==> src/rtl/text_console_pkg.sv <==
// Shared definitions for the text console: FSM encoding, register offsets,
// character codes and geometry defaults.
package console_pkg;

  localparam int COLS_DEF = 80;
  localparam int ROWS_DEF = 30;
  localparam int CELLS_DEF = COLS_DEF * ROWS_DEF;

  localparam int AW    = 12;
  localparam int DW    = 8;
  localparam int CUR_W = 8;
  localparam int CX_W  = $clog2(COLS_DEF);
  localparam int CY_W  = $clog2(ROWS_DEF);

  localparam logic [AW-1:0] BASE_DEF = 12'h081;
  localparam logic [DW-1:0] FILL_DEF = 8'h20;

  typedef enum logic [1:0] {
    ST_IDLE    = 2'd0,
    ST_PUT     = 2'd1,
    ST_CLR_ROW = 2'd2,
    ST_CLR_ALL = 2'd3
  } state_t;

  typedef enum logic [1:0] {
    OFF_DATA = 2'd0,
    OFF_CX   = 2'd1,
    OFF_CY   = 2'd2,
    OFF_CTRL = 2'd3
  } reg_off_t;

  localparam logic [DW-1:0] CH_LF       = 8'h0A;
  localparam logic [DW-1:0] CH_CR       = 8'h0D;
  localparam logic [DW-1:0] CH_BS       = 8'h08;
  localparam logic [DW-1:0] CH_PRINT_LO = 8'h20;
  localparam logic [DW-1:0] CH_PRINT_HI = 8'h7E;

  // Constant-coefficient product; only used when software repositions the row.
  function automatic logic [AW-1:0] row_base(input logic [CUR_W-1:0] row, input int cols);
    return AW'(row) * AW'(cols);
  endfunction

endpackage

==> src/rtl/text_console_if.sv <==
// CPU IO bus plus text-RAM write port of the console, with an FSM state tap.
interface text_console_if;
  import console_pkg::*;

  // IO: io_w_en/io_r_en are single-cycle strobes sampled on posedge clk with
  // address/din; dout is registered and changes only after a decoded read.
  // Text RAM: every cycle v_w_en is high is exactly one cell write.
  logic [AW-1:0] address;
  logic [DW-1:0] din;
  logic          io_w_en;
  logic          io_r_en;
  logic [DW-1:0] dout;
  logic          v_w_en;
  logic [AW-1:0] v_addr;
  logic [DW-1:0] v_din;
  state_t        state;

  modport master (
    output address, din, io_w_en, io_r_en,
    input  dout, v_w_en, v_addr, v_din, state
  );

  modport slave (
    input  address, din, io_w_en, io_r_en,
    output dout, v_w_en, v_addr, v_din, state
  );
endinterface

==> src/rtl/text_console.sv <==
// Terminal front end: owns the cursor, turns CPU character writes into
// single-cycle text-RAM cell writes, and clears rows / the whole screen.
module text_console
  import console_pkg::*;
#(
  parameter int            COLS = COLS_DEF,
  parameter int            ROWS = ROWS_DEF,
  parameter logic [AW-1:0] BASE = BASE_DEF,
  parameter logic [DW-1:0] FILL = FILL_DEF
) (
  input  logic clk,
  input  logic rst_n,
  text_console_if.slave bus
);

  localparam logic [AW-1:0]    L_COLS      = AW'(COLS);
  localparam logic [AW-1:0]    L_LAST_CELL = AW'(COLS * ROWS - 1);
  localparam logic [CUR_W-1:0] L_COL_MAX   = CUR_W'(COLS - 1);
  localparam logic [CUR_W-1:0] L_ROW_MAX   = CUR_W'(ROWS - 1);

  state_t           r_state;
  state_t           w_state_next;
  logic [CUR_W-1:0] r_cx;
  logic [CUR_W-1:0] r_cy;
  logic [AW-1:0]    r_row_base;
  logic [AW-1:0]    r_cnt;
  logic             r_wrap;
  logic             r_ovf;
  logic [DW-1:0]    r_dout;
  logic             r_v_w_en;
  logic [AW-1:0]    r_v_addr;
  logic [DW-1:0]    r_v_din;

  logic [AW-1:0]    w_off;
  reg_off_t         w_reg;
  logic             w_hit;
  logic             w_wr;
  logic             w_rd;
  logic             w_busy;
  logic             w_data_wr;
  logic             w_cx_wr;
  logic             w_cy_wr;
  logic             w_ctrl_wr;
  logic             w_clr_req;
  logic             w_ovf_clr;
  logic             w_drop;
  logic             w_printable;
  logic             w_cx_last;
  logic [CUR_W-1:0] w_next_row;
  logic [AW-1:0]    w_next_base;
  logic             w_filling;
  logic             w_fill_done;
  logic [CUR_W-1:0] w_cx_sat;
  logic [CUR_W-1:0] w_cy_sat;
  logic             w_do_put;
  logic             w_do_bs;
  logic             w_do_lf;
  logic             w_do_cr;
  logic             w_do_all;

  assign w_off     = bus.address - BASE;
  assign w_hit     = (w_off[AW-1:2] == '0);
  assign w_reg     = reg_off_t'(w_off[1:0]);
  assign w_wr      = bus.io_w_en & w_hit;
  assign w_rd      = bus.io_r_en & ~bus.io_w_en & w_hit;
  assign w_busy    = (r_state != ST_IDLE);
  assign w_data_wr = w_wr & (w_reg == OFF_DATA);
  assign w_cx_wr   = w_wr & (w_reg == OFF_CX);
  assign w_cy_wr   = w_wr & (w_reg == OFF_CY);
  assign w_ctrl_wr = w_wr & (w_reg == OFF_CTRL);
  assign w_clr_req = w_ctrl_wr & bus.din[1];
  assign w_ovf_clr = w_ctrl_wr & bus.din[2];
  assign w_drop    = w_busy & (w_data_wr | w_cx_wr | w_cy_wr | w_clr_req);

  assign w_printable = (bus.din >= CH_PRINT_LO) && (bus.din <= CH_PRINT_HI);
  assign w_cx_last   = (r_cx == L_COL_MAX);
  // Row base advances by COLS per newline, so no multiply on the character path.
  assign w_next_row  = (r_cy == L_ROW_MAX) ? '0 : r_cy + 1'b1;
  assign w_next_base = (r_cy == L_ROW_MAX) ? '0 : r_row_base + L_COLS;
  assign w_filling   = (r_state == ST_CLR_ROW) || (r_state == ST_CLR_ALL);
  assign w_fill_done = (r_cnt == '0);
  assign w_cx_sat    = (bus.din >= CUR_W'(COLS)) ? L_COL_MAX : bus.din;
  assign w_cy_sat    = (bus.din >= CUR_W'(ROWS)) ? L_ROW_MAX : bus.din;

  always_ff @(posedge clk or negedge rst_n) begin
    if (!rst_n) r_state <= ST_IDLE;
    else        r_state <= w_state_next;
  end

  always_comb begin
    w_state_next = r_state;
    w_do_put     = 1'b0;
    w_do_bs      = 1'b0;
    w_do_lf      = 1'b0;
    w_do_cr      = 1'b0;
    w_do_all     = 1'b0;
    unique case (r_state)
      ST_IDLE: begin
        if (w_clr_req) begin
          w_do_all     = 1'b1;
          w_state_next = ST_CLR_ALL;
        end else if (w_data_wr) begin
          if (w_printable) begin
            w_do_put     = 1'b1;
            w_state_next = ST_PUT;
          end else if (bus.din == CH_LF) begin
            w_do_lf      = 1'b1;
            w_state_next = ST_CLR_ROW;
          end else if (bus.din == CH_CR) begin
            w_do_cr = 1'b1;
          end else if ((bus.din == CH_BS) && (r_cx != '0)) begin
            w_do_bs      = 1'b1;
            w_state_next = ST_PUT;
          end
        end
      end
      ST_PUT:     w_state_next = r_wrap ? ST_CLR_ROW : ST_IDLE;
      ST_CLR_ROW,
      ST_CLR_ALL: if (w_fill_done) w_state_next = ST_IDLE;
      default:    w_state_next = ST_IDLE;
    endcase
  end

  always_ff @(posedge clk or negedge rst_n) begin
    if (!rst_n) begin
      r_cx       <= '0;
      r_cy       <= '0;
      r_row_base <= '0;
      r_cnt      <= '0;
      r_wrap     <= 1'b0;
      r_v_w_en   <= 1'b0;
      r_v_addr   <= '0;
      r_v_din    <= '0;
    end else begin
      if (w_do_put) begin
        r_v_w_en <= 1'b1;
        r_v_addr <= r_row_base + AW'(r_cx);
        r_v_din  <= bus.din;
        r_wrap   <= w_cx_last;
        if (w_cx_last) begin
          r_cx       <= '0;
          r_cy       <= w_next_row;
          r_row_base <= w_next_base;
        end else begin
          r_cx <= r_cx + 1'b1;
        end
      end else if (w_do_bs) begin
        r_v_w_en <= 1'b1;
        r_v_addr <= r_row_base + AW'(r_cx - 1'b1);
        r_v_din  <= FILL;
        r_wrap   <= 1'b0;
        r_cx     <= r_cx - 1'b1;
      end else if (w_do_lf) begin
        r_cx       <= '0;
        r_cy       <= w_next_row;
        r_row_base <= w_next_base;
        r_v_w_en   <= 1'b1;
        r_v_addr   <= w_next_base;
        r_v_din    <= FILL;
        r_cnt      <= L_COLS - 1'b1;
      end else if (w_do_cr) begin
        r_cx <= '0;
      end else if (w_do_all) begin
        r_cx       <= '0;
        r_cy       <= '0;
        r_row_base <= '0;
        r_v_w_en   <= 1'b1;
        r_v_addr   <= '0;
        r_v_din    <= FILL;
        r_cnt      <= L_LAST_CELL;
      end else if ((r_state == ST_PUT) && r_wrap) begin
        // Cursor already sits on the new row; clear it from column 0.
        r_v_w_en <= 1'b1;
        r_v_addr <= r_row_base;
        r_v_din  <= FILL;
        r_cnt    <= L_COLS - 1'b1;
      end else if (w_filling && !w_fill_done) begin
        r_v_addr <= r_v_addr + 1'b1;
        r_cnt    <= r_cnt - 1'b1;
      end else begin
        r_v_w_en <= 1'b0;
      end

      if (w_cx_wr && !w_busy) r_cx <= w_cx_sat;
      if (w_cy_wr && !w_busy) begin
        r_cy       <= w_cy_sat;
        r_row_base <= row_base(w_cy_sat, COLS);
      end
    end
  end

  always_ff @(posedge clk or negedge rst_n) begin
    if (!rst_n) begin
      r_ovf  <= 1'b0;
      r_dout <= '0;
    end else begin
      if (w_ovf_clr)   r_ovf <= 1'b0;
      else if (w_drop) r_ovf <= 1'b1;

      if (w_rd) begin
        unique case (w_reg)
          OFF_DATA: r_dout <= '0;
          OFF_CX:   r_dout <= r_cx;
          OFF_CY:   r_dout <= r_cy;
          OFF_CTRL: r_dout <= {5'b0, r_ovf, 1'b0, w_busy};
          default:  r_dout <= '0;
        endcase
      end
    end
  end

  assign bus.dout   = r_dout;
  assign bus.v_w_en = r_v_w_en;
  assign bus.v_addr = r_v_addr;
  assign bus.v_din  = r_v_din;
  assign bus.state  = r_state;

endmodule

==> src/flat_wrapper.sv <==
// flat-port wrapper written by rule: the top's interface ports become plain ports
module text_console_flat import console_pkg::*;
#(
  parameter int            COLS = COLS_DEF,
  parameter int            ROWS = ROWS_DEF,
  parameter logic [AW-1:0] BASE = BASE_DEF,
  parameter logic [DW-1:0] FILL = FILL_DEF
)
  (clk, rst_n, bus_address, bus_din, bus_io_w_en, bus_io_r_en, bus_dout, bus_v_w_en, bus_v_addr, bus_v_din, bus_state);
  text_console_if bus_i ();
  input  logic clk;
  input  logic rst_n;
  input wire logic [$bits(bus_i.address)-1:0] bus_address;
  input wire logic [$bits(bus_i.din)-1:0] bus_din;
  input wire logic [$bits(bus_i.io_w_en)-1:0] bus_io_w_en;
  input wire logic [$bits(bus_i.io_r_en)-1:0] bus_io_r_en;
  output wire logic [$bits(bus_i.dout)-1:0] bus_dout;
  output wire logic [$bits(bus_i.v_w_en)-1:0] bus_v_w_en;
  output wire logic [$bits(bus_i.v_addr)-1:0] bus_v_addr;
  output wire logic [$bits(bus_i.v_din)-1:0] bus_v_din;
  output wire logic [$bits(bus_i.state)-1:0] bus_state;
  assign bus_i.address = bus_address;
  assign bus_i.din = bus_din;
  assign bus_i.io_w_en = bus_io_w_en;
  assign bus_i.io_r_en = bus_io_r_en;
  assign bus_dout = bus_i.dout;
  assign bus_v_w_en = bus_i.v_w_en;
  assign bus_v_addr = bus_i.v_addr;
  assign bus_v_din = bus_i.v_din;
  assign bus_state = bus_i.state;
  text_console #(.COLS(COLS), .ROWS(ROWS), .BASE(BASE), .FILL(FILL)) u_core (.clk(clk), .rst_n(rst_n), .bus(bus_i));
endmodule
==> config.mk <==
export PLATFORM = asap7
export DESIGN_NAME = text_console_flat
export DESIGN_NICKNAME = d
export VERILOG_FILES = /design/src/rtl/text_console_pkg.sv /design/src/rtl/text_console_if.sv /design/src/rtl/text_console.sv /design/src/flat_wrapper.sv
export SDC_FILE = /design/constraint.sdc
export NUM_CORES = 1
export LEC_CHECK = 0
export ABC_AREA = 1
export BUFFER_PORTS_ARGS = -buffer_cell BUFx2_ASAP7_75t_R
export CELL_PAD_IN_SITES_DETAIL_PLACEMENT = 1
export CELL_PAD_IN_SITES_GLOBAL_PLACEMENT = 1
export CORE_MARGIN = 1.5
export CORE_UTILIZATION = 44
export CORNER = BC
export CTS_CLUSTER_SIZE = 16
export DETAILED_ROUTE_END_ITERATION = 10
export GPL_TIMING_DRIVEN = 0
export PLACE_DENSITY = 0.81
export SYNTH_ARGS = -nofsm -noshare
export SYNTH_HDL_FRONTEND = slang
export SYNTH_SLANG_ARGS = --single-unit
==> constraint.sdc <==
# times in ps, capacitances in fF
create_clock -name clk -period 320 [get_ports clk]
set_clock_uncertainty 20 [all_clocks]
set_input_delay 32 -clock clk [delete_from_list [all_inputs] [get_ports clk]]
set_output_delay 32 -clock clk [all_outputs]
set_load 2 [all_outputs]
== After elaboration in Yosys (flattened, before gate mapping) ==
Index checks and enable logic that the tools add are counted.

* Memories kept: 0
* Bits in registers: 73
* Memory bits (writable): 0
* Input port bits: 24
* Bits in read-only memories: 0
* Latch bits: 0
* Output and inout bits: 31

* Shifts and indexed selects: 0
* Equality and inequality tests: 21
* Multiplexer cells: 87
* Add/subtract/negate cells: 10
* Multiply operators: 1
* Magnitude comparators: 4
* Div/mod/pow operators: 0
* Bitwise logic cells: 16
* Reductions and logical operators: 29

{| class="wikitable"
|+ Operators with widths
! kind !! number
|-
| $mux W12 || 20
|-
| $mux W8 || 22
|-
| $mux W1 || 35
|-
| $pmux W8 S4 || 1
|-
| $eq A8 B4 Y1 const B || 3
|-
| $add A8 B1 Y8 const B || 2
|-
| $mux W2 || 8
|-
| $add A12 B1 Y12 const B || 1
|-
| $add A12 B12 Y12 || 1
|-
| $add A12 B7 Y12 const B || 1
|-
| $add A12 B8 Y12 || 1
|-
| $logic_not A12 Y1 || 1
|-
| $reduce_and A4 Y1 || 3
|-
| $reduce_bool A6 Y1 || 2
|-
| $sub A12 B1 Y12 const B || 1
|-
| $sub A12 B8 Y12 const B || 1
|-
| $and A1 B1 Y1 || 10
|-
| $logic_not A10 Y1 || 1
|-
| $sub A8 B1 Y9 const B || 1
|-
| $eq A2 B2 Y1 const B || 4
|-
| $eq A8 B5 Y1 const B || 1
|-
| $eq A8 B7 Y1 const B || 1
|-
| $ge A8 B5 Y1 const B || 1
|-
| $ge A8 B6 Y1 const B || 1
|-
| 26 further kinds || 45
|}

== Longest topological paths before layout ==
Gate-level depths: netlist (run 1).

* Depth in word-level cells: 13
* Gate-level depth with buffers: 17

== Worst setup path after synthesis (run 1) ==
OpenSTA, ideal clock, no wires.

* Kind: flip-flop to flip-flop
* Start point: reg u_core.r_cx[0]
* End point: reg u_core.r_v_addr[11] (netlist: u_core.bus.v_addr[11])
* Path buffers: 1
* Arrival: 296.6 ps
* Stages on the path, launching flop included: 18
* Slack: -11.6 ps
* Cell sequence: DFFASRHQNx1 > BUFx3 > NOR2x1 > FAx1 > INVx1 > FAx1 > INVx1 > AO21x1 > INVx1 > NOR2x1 > OA22x2 > FAx1 > OR4x1 > XOR2x2 > AND2x2 > NOR2x1 > OAI21x1 > NAND2x1

* Cells in the longest elaborated chain, start to end: 11
* Elaborated cells on any way between the ends: 17
* Classes of those cells: 3 x add/sub; 1 x eq/ne; 9 x mux; 4 x reduce/logical

{| class="wikitable"
|+ Ends and longest elaborated chain
! item !! line !! RTL
|-
| from (decl) || text_console.sv:23 || <nowiki>logic [CUR_W-1:0] r_cx;</nowiki>
|-
| from (signal assigned) || text_console.sv:145 || <nowiki>r_cx <= r_cx + 1'b1;</nowiki>
|-
| from (signal assigned) || text_console.sv:152 || <nowiki>r_cx <= r_cx - 1'b1;</nowiki>
|-
| from (signal assigned) || text_console.sv:184 || <nowiki>if (w_cx_wr && !w_busy) r_cx <= w_cx_sat;</nowiki>
|-
| parallel branches: the longest is 11 deep, another holds $add A12 B12 Y12 || n/a ||
|-
| to (signal assigned) || text_console.sv:137 || <nowiki>r_v_addr <= r_row_base + AW'(r_cx);</nowiki>
|-
| to (signal assigned) || text_console.sv:149 || <nowiki>r_v_addr <= r_row_base + AW'(r_cx - 1'b1);</nowiki>
|-
| to (signal assigned) || text_console.sv:158 || <nowiki>r_v_addr <= w_next_base;</nowiki>
|-
| to (decl) || text_console.sv:31 || <nowiki>logic [AW-1:0] r_v_addr;</nowiki>
|}

Parallel ways; which one is timed is not known.
A chain may end at the register's enable or synchronous reset.

== Worst setup path in the final report (run 1) ==
* Start point: reg u_core.r_row_base[0]
* End point: reg u_core.r_v_addr[11] (netlist: u_core.bus.v_addr[11])

* Cells in the longest elaborated chain, start to end: 5
* Elaborated cells on any way between the ends: 7
* Classes of those cells: 3 x add/sub; 4 x mux

{| class="wikitable"
|+ Ends and longest elaborated chain
! item !! line !! RTL
|-
| from (decl) || text_console.sv:25 || <nowiki>logic [AW-1:0] r_row_base;</nowiki>
|-
| from (signal assigned) || text_console.sv:143 || <nowiki>r_row_base <= w_next_base;</nowiki>
|-
| from (signal assigned) || text_console.sv:156 || <nowiki>r_row_base <= w_next_base;</nowiki>
|-
| from (signal assigned) || text_console.sv:187 || <nowiki>r_row_base <= row_base(w_cy_sat, COLS);</nowiki>
|-
| $add A12 B7 Y12 || text_console.sv:79 || <nowiki>assign w_next_base = (r_cy == L_ROW_MAX) ? '0 : r_row_base + L_COLS;</nowiki>
|-
| $mux W12 || text_console.sv:79 ||
|-
| $mux W12 || text_console.sv:153 || <nowiki>end else if (w_do_lf) begin</nowiki>
|-
| $mux W12 || text_console.sv:147 || <nowiki>end else if (w_do_bs) begin</nowiki>
|-
| $mux W12 * || text_console.sv:135 || <nowiki>if (w_do_put) begin</nowiki>
|}

Mark *: on every way between the ends. The rest lies on a longest branch, timed or not.

==> results.txt, run 1 <==
The relative slew slack came out at 17.63%. The ratio of total power to cell area came out at 5869 nW/µm². The total global routing overflow is 0.

The worst IR drop on VDD came out at 3136 µV. The kind of cell adding the most delay to the critical path is simple AND/OR/NAND/NOR gates. The layout overhead on the synthesized area came out at 15.81%.

Of the post-synthesis cell area, the dominant cell type holds 26.12%. The critical path is of the flop to flop type. The cell area after technology mapping came out at 104.5 µm².

Data on the critical path arrives at its endpoint at 341 ps. Of the synthesized area, sequential elements account for 26.12%. The number of storage elements in the synthesis netlist came out at 72. The run finished, with violations left. The critical path contains buffers and inverters numbering 3 combined. Across all hold checks on the routed design, the worst slack comes to 0.7643 ps. The later pin in the worst-skew pair is clocked with a latency of 49 ps. The area fraction in compound gates after synthesis came out at 25.13%. Setup repair after global routing could not meet its margin everywhere.

By area, the combinational part of the netlist is dominated by simple AND/OR/NAND/NOR gates. TritonCTS built the clock tree. The signal on the critical path passes through NOR2x2 -> FAx1 -> INVx1 -> FAx1 -> INVx1 -> AO21x1 -> INVx1 -> NOR2x1 -> OA22x2 -> FAx1 -> OR4x1 -> XOR2x2 -> AND2x4 -> NOR2x2 -> OAI21x1 -> NAND2x1. The total via count after detailed routing came out at 8177. The number of nets in the layout is 1094. The post-route minimum period is 325.2 ps. The number of DRC markers after the initial detailed-route iteration is 111. The sink count of the clock tree is 72. The number of global-route vias before repair came out at 7537. The commonest cells after synthesis are INVx1, NAND2x1, NOR2x1.

Of the total synthesized cell area, the portion taken by AND, OR, NAND and NOR gates is 33.05%. The checks that failed: negative setup slack. The initial utilization of the core area, before any placement, comes to 44.91%. After detailed routing, the total wire length is 2579 µm. The area of placed instances is 114.9 µm². STA classifies the critical path endpoint as a flop.

The number of H-tree branching levels is 3. The most frequently used flop master after synthesis is DFFASRHQNx1. The clock passes through at most 2 buffers.

Tracing the worst setup path back leads to its startpoint at u_core.r_row_base[0]. Measured along the x axis, the die boundary spans 18.41 µm. The total routing usage reported by global routing is 9.174%. The source of the worst register-to-register timing path is u_core.r_row_base[0].

The number of nets with antenna violations after routing came out at 0. The final design area excluding fillers is 121.0 µm². The tool flagged a number of max-cap violations equal to 0. The overall die height came out at 18.41 µm. The parity-gate share of the synthesized area counting xor and xnor cells is 5.985%.

The DRC violation count after routing came out at 0. In this run the clock root is driven by a BUFx4. The area of the die came out at 339.0 µm². The worst-path maximum fanout came out at 3. The leakage power total is 80.20 nW. The register clock-pin slew on the reported worst setup and hold paths came out at 20 ps.

The share of final-layout standard cells stronger than drive strength 1 is 26.50%. The area of the multi-input gates came out at 69.08 µm². The endpoint identified for the worst register-to-register timing path is u_core.bus.v_addr[11]. For this run, the number of Yosys warnings is 1. The routed wirelength normalized by instance count is 2.186 µm.

The worst hold path belongs to the class input port to asynchronous set/reset pin. The average cell area after synthesis is 0.1177 µm². The number of diodes is 0. The register-to-register path setup slack came out at -5 ps. The total of fill cells in the finished design came out at 1747. Once routing completed, OpenROAD measured the worst setup slack at -5.187 ps. Timing would allow up to 3075 MHz.

The delay of the slowest cell on the worst path is 53 ps. STA classifies the critical path startpoint as a flop. The number of rows created at floorplan is 56. Synthesis instantiated 38 different standard cells from the library.

The first-pass GRT wire length came out at 4017 µm. The cell count after synthesis came out at 888. The most critical setup path has its endpoint at u_core.bus.v_addr[11]. The core region is 232.7 µm².

The placer's final routability congestion estimate is 0.6022. Entering global routing, the biggest net connects 73 pins. The logic depth of the worst setup path including buffers is 16. The I/O pin count is 55. The most numerous cell in the Yosys netlist is INVx1. The total CTS buffers is 9. The async set-or-reset flop fraction in the synthesized netlist came out at 100.0%. The largest individual stage delay along the critical path comes from the cell DFFASRHQNx1. Setup violations remaining at the end of the flow were counted as 3. The adder and majority cell fraction of the synthesized area came out at 1.297%. The length in cells of the worst reg-to-reg path is 16.

The pin slew with the least headroom to its limit came out at 263.6 ps. The via count normalized by instance count came out at 6.930. Ranked by total cell area, the synthesized netlist is headed by DFFASRHQNx1, NAND2x1, NOR2x1, OAI21x1, INVx1. The final period utilization is 101.6%. The first TritonRoute pass finished after 4 iterations.

The synthesized design spends more area on one cell type than any other, namely DFFASRHQNx1. Port buffering added 52 buffers. The sequential cell area is 27.29 µm². STA puts the critical path data required time at 336 ps.

The final HPWL from detailed placement came out at 2058 µm. The number of pins exceeding their max-slew limit in the final report came out at 0. The count of endpoints failing hold in the final timing report came to 0.
-- routing by layer --
layer,track usage [%],vias to the layer above,wire [µm]
M6,0,0,0
M1,-,3131,-
M3,19.12,380,1299
M4,2.013,44,200
M5,1.464,2,43
M2,21.84,4620,1036
M7,0,-,0
-- area by class of cell --
| class | instances | area share [%] |
|---|---|---|
| Buffer | 35 | 2.265 |
| Clock buffer | 13 | 1.482 |
| Clock inverter | 2 | 0.1687 |
| Inverter | 138 | 5.096 |
| Multi-Input combinational cell | 641 | 57.08 |
| Sequential cell | 72 | 22.55 |
| Tap cell | 112 | 2.698 |
| Tie cell | 73 | 2.638 |
| Timing Repair Buffer | 94 | 6.023 |
-- per-stage QoR --
stage | power [mW] | util, % | TNS (ps) | setup slack, ps | std cells
floorplan | 0.3926 | - | -3.666 | -3.666 | 959
global placement | 0.4271 | 49.37 | -780.1 | -31.48 | 1123
detailed placement | 0.4284 | 49.37 | -829.4 | -33.20 | 1123
CTS | 0.7115 | 51.30 | -20.24 | -10.95 | 1164
global route | 0.7321 | 52.01 | -56.02 | -15.47 | 1180
finish | 0.7103 | 52.01 | -10.58 | -5.187 | 1180
-- cells in the final DEF (no fill, tap or decap), types with 11 or more instances in the layout --
cell type / Yosys / final
AO21x1: 56 / 55
NOR2x1: 108 / 102
OA21x2: 18 / 18
DFFASRHQNx1: 72 / 72
AND3x1: 36 / 36
BUFx3: 5 / 28
AOI21x1: 49 / 49
NAND3x1: 15 / 14
NAND2x1: 122 / 120
OAI21x1: 65 / 65
AO22x1: 11 / 11
XOR2x2: 32 / 32
BUFx2: 30 / 98
TIEHIx1: 1 / 72
AND2x2: 45 / 44
INVx1: 134 / 130
-- registers in the layout (all words and copies together) (netlist names) --
register           cells
u_core.r_ovf           1
u_core.bus.v_din       7
u_core.r_row_base     12
u_core.r_cy            8
u_core.bus.v_w_en      1
u_core.r_cx            8
u_core.r_wrap          1
u_core.bus.state       2
u_core.r_cnt          12
u_core.bus.dout        8
u_core.bus.v_addr     12
-- worst min path at each step --
stage | to | slack, ps | depth (start not counted)
floorplan | u_core.bus.dout[0] | -5 | 0
global placement | u_core.r_cnt[2] | 18 | 1
detailed placement | u_core.r_cnt[2] | 19 | 1
CTS | u_core.bus.v_din[0] | 0.3 | 4
global route | u_core.bus.v_din[2] | 0.5 | 4
finish | u_core.r_cnt[9] | 0.8 | 1
-- worst reg2reg max path, stage delays in order, from the launching register on --
cell         delay, ps
DFFASRHQNx1         53
NOR2x2              16
FAx1                18
INVx1               13
FAx1                17
INVx1               11
AO21x1              20
INVx1                9
NOR2x1               7
OA22x2              21
FAx1                25
OR4x1               21
XOR2x2              21
AND2x4              14
NOR2x2               8
OAI21x1             10
NAND2x1              8
-- repair_timing --
action                     in CTS  in global routing
cloned                          0                  0
pin swaps                      10                  9
setup endpoints to repair      42                 16
hold buffers                   16                  0
resized for setup               9                  4
setup buffers                  10                 16
hold endpoints to repair       12                  0
-- power breakdown --
part	switching, mW	internal, mW
sequential	0.00921	0.250
combinational	0.103	0.0648
clock	0.134	0.149
total	0.246	0.464
-- cells by family (layout without fill, tap and decap cells) --
kind of cell	count (synthesis)	in the layout
simple gates	363	363
compound gates	232	232
buf+inv	173	282
flops	72	72
xor+xnor	39	39
fa+ha+maj	7	7
other cells	2	73
(Power assumes the default switching activity.)
==> run 2, diff against run 1 <==
--- a/config.mk
+++ b/config.mk
@@ -9,6 +9,7 @@
 export BUFFER_PORTS_ARGS = -buffer_cell BUFx2_ASAP7_75t_R
 export CELL_PAD_IN_SITES_DETAIL_PLACEMENT = 1
 export CELL_PAD_IN_SITES_GLOBAL_PLACEMENT = 1
+export CORE_ASPECT_RATIO = 0.8
 export CORE_MARGIN = 1.5
 export CORE_UTILIZATION = 44
 export CORNER = BC
==> run 2 against run 1 <==
Net effect: the run still ends with negative setup slack unresolved; combinational power increased by 4%; wire length increased by 8.6%; first-iteration DRC count up 76%; sequential share of layout area decreased by 0.12 points; worst setup slack got worse by 9.5 ps; final cell count down 0.34%; utilization grew 0.49 points; via count up 2.4%; fmax down 2.8%; non-clock buffer count grew 7; largest power group is now registers.
==> results.txt, run 2 (synthesis gave the netlist of run 1 again) <==
The endpoint of the worst-slack reg-to-reg timing path is u_core.bus.v_addr[11] (unchanged). The sink count of the clock tree came out at 72 (unchanged). The post-route minimum period came out at 334.7 ps (was 325.2 ps). The reported max-cap violation count came out at 0 (unchanged). The total CTS buffers came out at 9 (unchanged). The number of nets with antenna violations after routing came out at 0 (unchanged). The pin slew with the least headroom to its limit came out at 84.15 ps (was 263.6 ps). The final standard cell count with taps included and fillers excluded came to 1176 (was 1180). The total of fill cells in the finished design came to 1704 (was 1747).

The first-pass GRT wire length came out at 4249 µm (was 4017 µm). The effective utilization at floorplan came to 45.08% (was 44.91%). The leading cell type in the layout, fill and taps excluded is INVx1 (unchanged). The wire length on M3 is 1307 µm (was 1299 µm). The total global routing overflow came out at 0 (unchanged). The total setup violations reported at the end of the flow is 6 (was 3).

The clock insertion delay at the later pin of the skew report is 52 ps (was 49 ps). The count of endpoints failing hold in the final timing report is 0 (unchanged). The DRC violation count after routing is 0 (unchanged). The number of nets in the layout is 1101 (was 1094). The class of the tightest hold or removal check was input port to flop (was input port to asynchronous set/reset pin). The layout overhead on the synthesized area came to 16.45% (was 15.81%). The critical path capture point type is a flop (unchanged). The final HPWL from detailed placement came out at 2190 µm (was 2058 µm). The relative slew slack was 73.70% (was 17.63%). The number of rows created at floorplan came to 50 (was 56).

The worst IR drop on VDD is 2025 µV (was 3136 µV). The largest net degree at the start of global routing came out at 73 (unchanged). The worst-path maximum fanout came out at 3 (unchanged). The clock tree from TritonCTS is built (unchanged).

The post-placement worst setup slack is -42.92 ps (was -33.20 ps). The die width is 20.23 µm (was 18.41 µm). The total power draw came out at 0.6834 mW (was 0.7103 mW). The worst hold path begins at bus_din[3]. The maximum buffer depth of the clock tree came out at 2 (unchanged). The number of H-tree branching levels is 3 (unchanged). The total routing usage reported by global routing is 9.949% (was 9.174%).

The total core area is 231.8 µm² (was 232.7 µm²). The area of placed instances is 114.5 µm² (was 114.9 µm²). The iteration count of the initial detailed-routing pass came out at 4 (unchanged). The wire length on M4 was 322 µm (was 200 µm). The share of the core filled with cells in the final layout came out at 52.50% (was 52.01%). The total via count after detailed routing was 8373 (was 8177). The worst setup margin came out at -14.73 ps (was -5.187 ps). The number of diodes is 0 (unchanged).

The setup TNS is -38.47 ps (was -10.58 ps). The number of DRC markers after the initial detailed-route iteration is 195 (was 111). The clock root buffer is BUFx4 (unchanged).

The critical path required time is 338 ps (was 336 ps). The cell with the largest stage delay on the worst path is DFFASRHQNx1 (unchanged). The worst hold margin is 3.372 ps (was 0.7643 ps). The delay of the slowest cell on the worst path is 54 ps (was 53 ps). The category of the critical setup timing path is flop to flop (unchanged). The number of placed instances with taps included was 1111 (was 1123).

The overall die height is 16.78 µm (was 18.41 µm). The maximum clock rate came out at 2988 MHz (was 3075 MHz). The ratio of total power to cell area is 5616 nW/µm² (was 5869 nW/µm²). The final period utilization came out at 104.6% (was 101.6%). The length of routed wiring on M2 came to 1122 µm (was 1036 µm).

The share of final-layout standard cells stronger than drive strength 1 is 26.67% (was 26.50%). Most frequent cells in the layout: INVx1, NAND2x1, NOR2x1, BUFx2 (unchanged). The via count normalized by instance count is 7.120 (was 6.930). The number of buffer and inverter instances along the worst setup path came out at 3 (unchanged). The leakage power total is 80.53 nW (was 80.20 nW).

The placer's final routability congestion estimate came out at 0.5938 (was 0.6022). The register-to-register path setup slack is -15 ps (was -5 ps). The number of pins exceeding their max-slew limit in the final report came out at 0 (unchanged).

The number of input and output port buffers inserted is 52 (unchanged). The number of global-route vias before repair was 7655 (was 7537). The area of the die came out at 339.5 µm² (was 339.0 µm²). Cell breakdown of the critical path: NOR2x2 -> FAx1 -> INVx1 -> FAx1 -> INVx1 -> AO21x1 -> INVx1 -> NOR2x1 -> OA22x2 -> FAx1 -> OR4x1 -> XOR2x2 -> AND2x4 -> NOR2x2 -> OAI21x1 -> NAND2x1 (unchanged). The routed wirelength normalized by instance count came out at 2.383 µm (was 2.186 µm). The final design area excluding fillers is 121.7 µm² (was 121.0 µm²). The final wirelength is 2802 µm (was 2579 µm). The data arrival at the endpoint of the critical path is 353 ps (was 341 ps).

The logic depth of the worst setup path including buffers came to 16 (unchanged). The beginning of the critical path is u_core.r_row_base[0] (unchanged). The length in cells of the worst reg-to-reg path is 16 (unchanged).

Violations in the final reports: negative setup slack (unchanged). The critical path capture point is u_core.bus.v_addr[11] (unchanged). Setup repair after global routing missed its margin: yes (unchanged).

The I/O pin count came out at 55 (unchanged). The source of the worst register-to-register timing path is u_core.r_row_base[0] (unchanged). The kind of cell adding the most delay to the critical path is simple AND/OR/NAND/NOR gates (unchanged). Status: finished with violations (unchanged). The startpoint kind of the worst setup timing path is a flop (unchanged).

The register clock-pin slew on the reported worst setup and hold paths came out at 23 ps (was 20 ps).
run 2: cell types whose count changed in the layout (fill, tap and decap cells not counted), sizes merged:
cell	before	now
BUF	142	145
INV	140	142
CKINVDC	0	3
run 2: worst min path at each step:
stage	end	slack (ps)	depth (start not counted)
finish	u_core.bus.v_din[3]	3	4
global route	u_core.bus.v_din[3]	2	4
CTS	u_core.r_cy[1]	2	4
detailed placement	u_core.r_cnt[2]	19	1
global placement	u_core.r_cnt[2]	18	1
floorplan	u_core.bus.dout[0]	-5	0
run 2: cell type report:
class,count,area (µm²),share of cell area (%)
clock inverter,7,1.371,1.126
tie,73,3.193,2.624
sequential,72,27.29,22.43
multi-input combinational,641,68.72,56.46
tap,100,2.916,2.396
clock buffer,9,0.9185,0.7548
buffer,35,2.770,2.276
timing repair buffer,101,8.340,6.853
inverter,138,6.182,5.080
run 2: routing by layer:
layer | vias to the layer above | part of all wire, % | GRT usage, %
M1 | 3147 | - | -
M7 | - | 0 | 0
M4 | 52 | 11 | 3.071
M5 | 0 | 1.7 | 1.425
M2 | 4721 | 40 | 24.54
M6 | 0 | 0 | 0
M3 | 453 | 47 | 19.28
run 2: tightest hold or removal path: stages:
cell	delay [ps]
BUFx2	10
BUFx2	17
BUFx2	15
AO32x1	13
run 2: power by group:
group / switching [mW] / leakage [nW] / internal, mW / total (mW)
combinational: 0.106 / 71.0 / 0.0687 / 0.175
clock: 0.163 / 1.28 / 0.0867 / 0.250
sequential: 0.00939 / 8.22 / 0.249 / 0.258
total: 0.279 / 80.5 / 0.404 / 0.683
run 2: timing repair:
action,in CTS,in global routing
gates resized for setup,7,3
hold endpoints to repair,12,40
endpoints found under the setup margin,53,20
pin swaps,13,10
hold buffers,18,4
setup buffers,18,7
==> run 3, diff against run 2 <==
--- a/config.mk
+++ b/config.mk
@@ -7,16 +7,15 @@
 export LEC_CHECK = 0
 export ABC_AREA = 1
 export BUFFER_PORTS_ARGS = -buffer_cell BUFx2_ASAP7_75t_R
-export CELL_PAD_IN_SITES_DETAIL_PLACEMENT = 1
-export CELL_PAD_IN_SITES_GLOBAL_PLACEMENT = 1
-export CORE_ASPECT_RATIO = 0.8
+export CAP_MARGIN = 0
+export CORE_ASPECT_RATIO = 1.5
 export CORE_MARGIN = 1.5
-export CORE_UTILIZATION = 44
+export CORE_UTILIZATION = 55
 export CORNER = BC
 export CTS_CLUSTER_SIZE = 16
 export DETAILED_ROUTE_END_ITERATION = 10
 export GPL_TIMING_DRIVEN = 0
-export PLACE_DENSITY = 0.81
+export PLACE_DENSITY = 0.8
 export SYNTH_ARGS = -nofsm -noshare
 export SYNTH_HDL_FRONTEND = slang
 export SYNTH_SLANG_ARGS = --single-unit
==> run 3 against run 2 <==
Net effect: via count fell by 3.8%; sequential power barely moved; fmax rose by 1.7%; count of clock-buffer cells in the layout rose by 5; cell area fell by 0.90%; register-to-register slack improved by 5 ps; the run still ends with negative setup slack unresolved; hold slack improved by 0.69 ps; highest routed layer unchanged.
==> results.txt, run 3 (synthesis gave the netlist of run 1 again) <==
The placer's final routability congestion estimate is 0.5755 (was 0.5938). The pin slew with the least headroom to its limit came out at 247.5 ps (was 84.15 ps). The share of the core filled with cells in the final layout came out at 64.14% (was 52.50%). The final HPWL from detailed placement is 1931 µm (was 2190 µm). The number of placed instances with taps included came out at 1135 (was 1111). The critical path capture point type was a flop (unchanged). The clock insertion delay at the later pin of the skew report was 48 ps (was 52 ps). The total via count after detailed routing is 8059 (was 8373). The total setup violations reported at the end of the flow came out at 8 (was 6). The number of DRC markers after the initial detailed-route iteration is 144 (was 195). The maximum buffer depth of the clock tree is 2 (unchanged). The leading cell type in the layout, fill and taps excluded was INVx1 (unchanged). The number of input and output port buffers inserted is 52 (unchanged).

The area of the die came out at 283.4 µm² (was 339.5 µm²). The worst-path maximum fanout came out at 10 (was 3). The worst IR drop on VDD is 4407 µV (was 2025 µV). The total global routing overflow came to 0 (unchanged).

The I/O pin count came out at 55 (unchanged). The final standard cell count with taps included and fillers excluded came out at 1185 (was 1176). The register clock-pin slew on the reported worst setup and hold paths is 18 ps (was 23 ps).

The number of nets in the layout was 1087 (was 1101). The sequential cell area is 27.29 µm² (unchanged). The total routing usage reported by global routing is 10.19% (was 9.949%). The sink count of the clock tree is 72 (unchanged). The first-pass GRT wire length came out at 3716 µm (was 4249 µm). The ratio of total power to cell area is 5788 nW/µm² (was 5616 nW/µm²).

The post-route minimum period is 329.3 ps (was 334.7 ps). Status: finished with violations (unchanged). The DRC violation count after routing is 0 (unchanged). The startpoint kind of the worst setup timing path is a flop (unchanged).

The share of final-layout standard cells stronger than drive strength 1 came out at 25.64% (was 26.67%). The final wirelength came out at 2364 µm (was 2802 µm). The via count normalized by instance count came to 6.801 (was 7.120). The number of rows created at floorplan was 62 (was 50). The worst setup margin came out at -9.256 ps (was -14.73 ps).

The category of the critical setup timing path is flop to flop (unchanged). The largest net degree at the start of global routing is 73 (unchanged). Setup repair after global routing missed its margin: yes (unchanged). The number of pins exceeding their max-slew limit in the final report is 0 (unchanged). The data arrival at the endpoint of the critical path is 343 ps (was 353 ps). The total of fill cells in the finished design is 1055 (was 1704). The routed wirelength normalized by instance count came out at 1.995 µm (was 2.383 µm). The die width came out at 14.26 µm (was 20.23 µm). The layout overhead on the synthesized area came out at 15.40% (was 16.45%).

The clock root buffer is BUFx4 (unchanged). The delay of the slowest cell on the worst path came out at 41 ps (was 54 ps). The total CTS buffers came out at 9 (unchanged). The number of global-route vias before repair is 7543 (was 7655). The number of nets with antenna violations after routing is 0 (unchanged). The maximum clock rate is 3037 MHz (was 2988 MHz).

The final period utilization came out at 102.9% (was 104.6%). The overall die height came out at 19.88 µm (was 16.78 µm). Violations in the final reports: negative setup slack (unchanged). The class of the tightest hold or removal check is input port to flop (unchanged).

The critical path required time came out at 334 ps (was 338 ps). The cell with the largest stage delay on the worst path is DFFASRHQNx1 (unchanged). The area of the multi-input gates came out at 68.79 µm² (was 68.72 µm²).

The effective utilization at floorplan is 55.58% (was 45.08%). The cell type with the highest occurrence count on the critical path is NAND2x1. The relative slew slack is 22.65% (was 73.70%).

The number of diodes is 0 (unchanged). The clock tree from TritonCTS is built (unchanged). The total core area came to 188.0 µm² (was 231.8 µm²). Cell breakdown of the critical path: BUFx2 -> NAND2x1 -> NOR3x2 -> NAND3x1 -> NAND2x1 -> AO21x2 -> NAND2x2 -> NOR2x1 -> BUFx3 -> NOR2x1 -> OAI21x1 -> NAND2x1 (was NOR2x2 -> FAx1 -> INVx1 -> FAx1 -> INVx1 -> AO21x1 -> INVx1 -> NOR2x1 -> OA22x2 -> FAx1 -> OR4x1 -> XOR2x2 -> AND2x4 -> NOR2x2 -> OAI21x1 -> NAND2x1). The number of H-tree branching levels is 3 (unchanged). The count of endpoints failing hold in the final timing report came to 0 (unchanged). Most frequent cells in the layout: INVx1, NAND2x1, NOR2x1, BUFx2 (unchanged). The iteration count of the initial detailed-routing pass came out at 4 (unchanged). The reported max-cap violation count is 0 (unchanged). The leakage power total was 79.41 nW (was 80.53 nW).
## run 3: power by group
group / switching [mW] / internal (mW)
Clock: 0.121 / 0.149
Combinational: 0.103 / 0.0648
Sequential: 0.00925 / 0.251
## run 3: worst paths after layout
check / from / to / slack (ps) / cells after the start
max reg2reg: u_core.r_cx[3] / u_core.bus.v_addr[11] / -9 / 12
min reg2reg: u_core.r_cnt[2] / u_core.r_cnt[2] / 19 / 1
min in group asynchronous: rst_n / u_core.r_cnt[9] / 12 / 1
min: bus_din[6] / u_core.bus.v_din[6] / 4 / 4
max in group asynchronous: rst_n / u_core.r_ovf / 217 / 1
max: u_core.r_cx[3] / u_core.bus.v_addr[11] / -9 / 12
## run 3: cell type report
cell class                      count  area share, %
Buffer                             35          2.273
Tie cell                           73          2.647
Timing Repair Buffer               87          5.706
Clock inverter                      1        0.06044
Multi-Input combinational cell    641          57.04
Sequential cell                    72          22.63
Tap cell                          124          2.998
Clock buffer                       14          1.547
Inverter                          138          5.102
## run 3: timing repair
item                       CTS  global route
pin swaps                    7             4
setup endpoints to repair   42            19
setup buffers               15             6
hold endpoints to repair    11             0
gates resized for setup      5             2
hold buffers                14             0
## run 3: critical path: cells and delay by family, from the launching register on
kind | cells | cell delay [ps]
compound gates | 2 | 43
simple gates | 8 | 155
buf+inv | 2 | 49
flops | 1 | 41
## run 3: metal layers
metal | global-route usage [%] | wire (µm) | up-vias
M7 | 0 | 0 | -
M6 | 0 | 0 | 0
M5 | 2.802 | 84 | 0
M4 | 1.450 | 157 | 61
M3 | 25.30 | 1392 | 421
M2 | 19.01 | 729 | 4460
M1 | - | - | 3117
## run 3: stage by stage
| step | hold slack [ps] | instance area [µm²] | TNS (ps) | total power, mW | setup WS, ps |
|---|---|---|---|---|---|
| 2_1_floorplan | -4.904 | 107.8 | -3.666 | 0.3926 | -3.666 |
| 3_3_place_gp | 17.98 | 115.2 | -607.5 | 0.4249 | -28.11 |
| 3_5_place_dp | 18.93 | 115.2 | -726.7 | 0.4270 | -31.33 |
| 4_1_cts | 1.456 | 120.0 | -41.72 | 0.6986 | -16.47 |
| 5_1_grt | 0.9904 | 120.6 | -122.0 | 0.7176 | -22.52 |
| 6_report | 4.062 | 120.6 | -48.92 | 0.6981 | -9.256 |
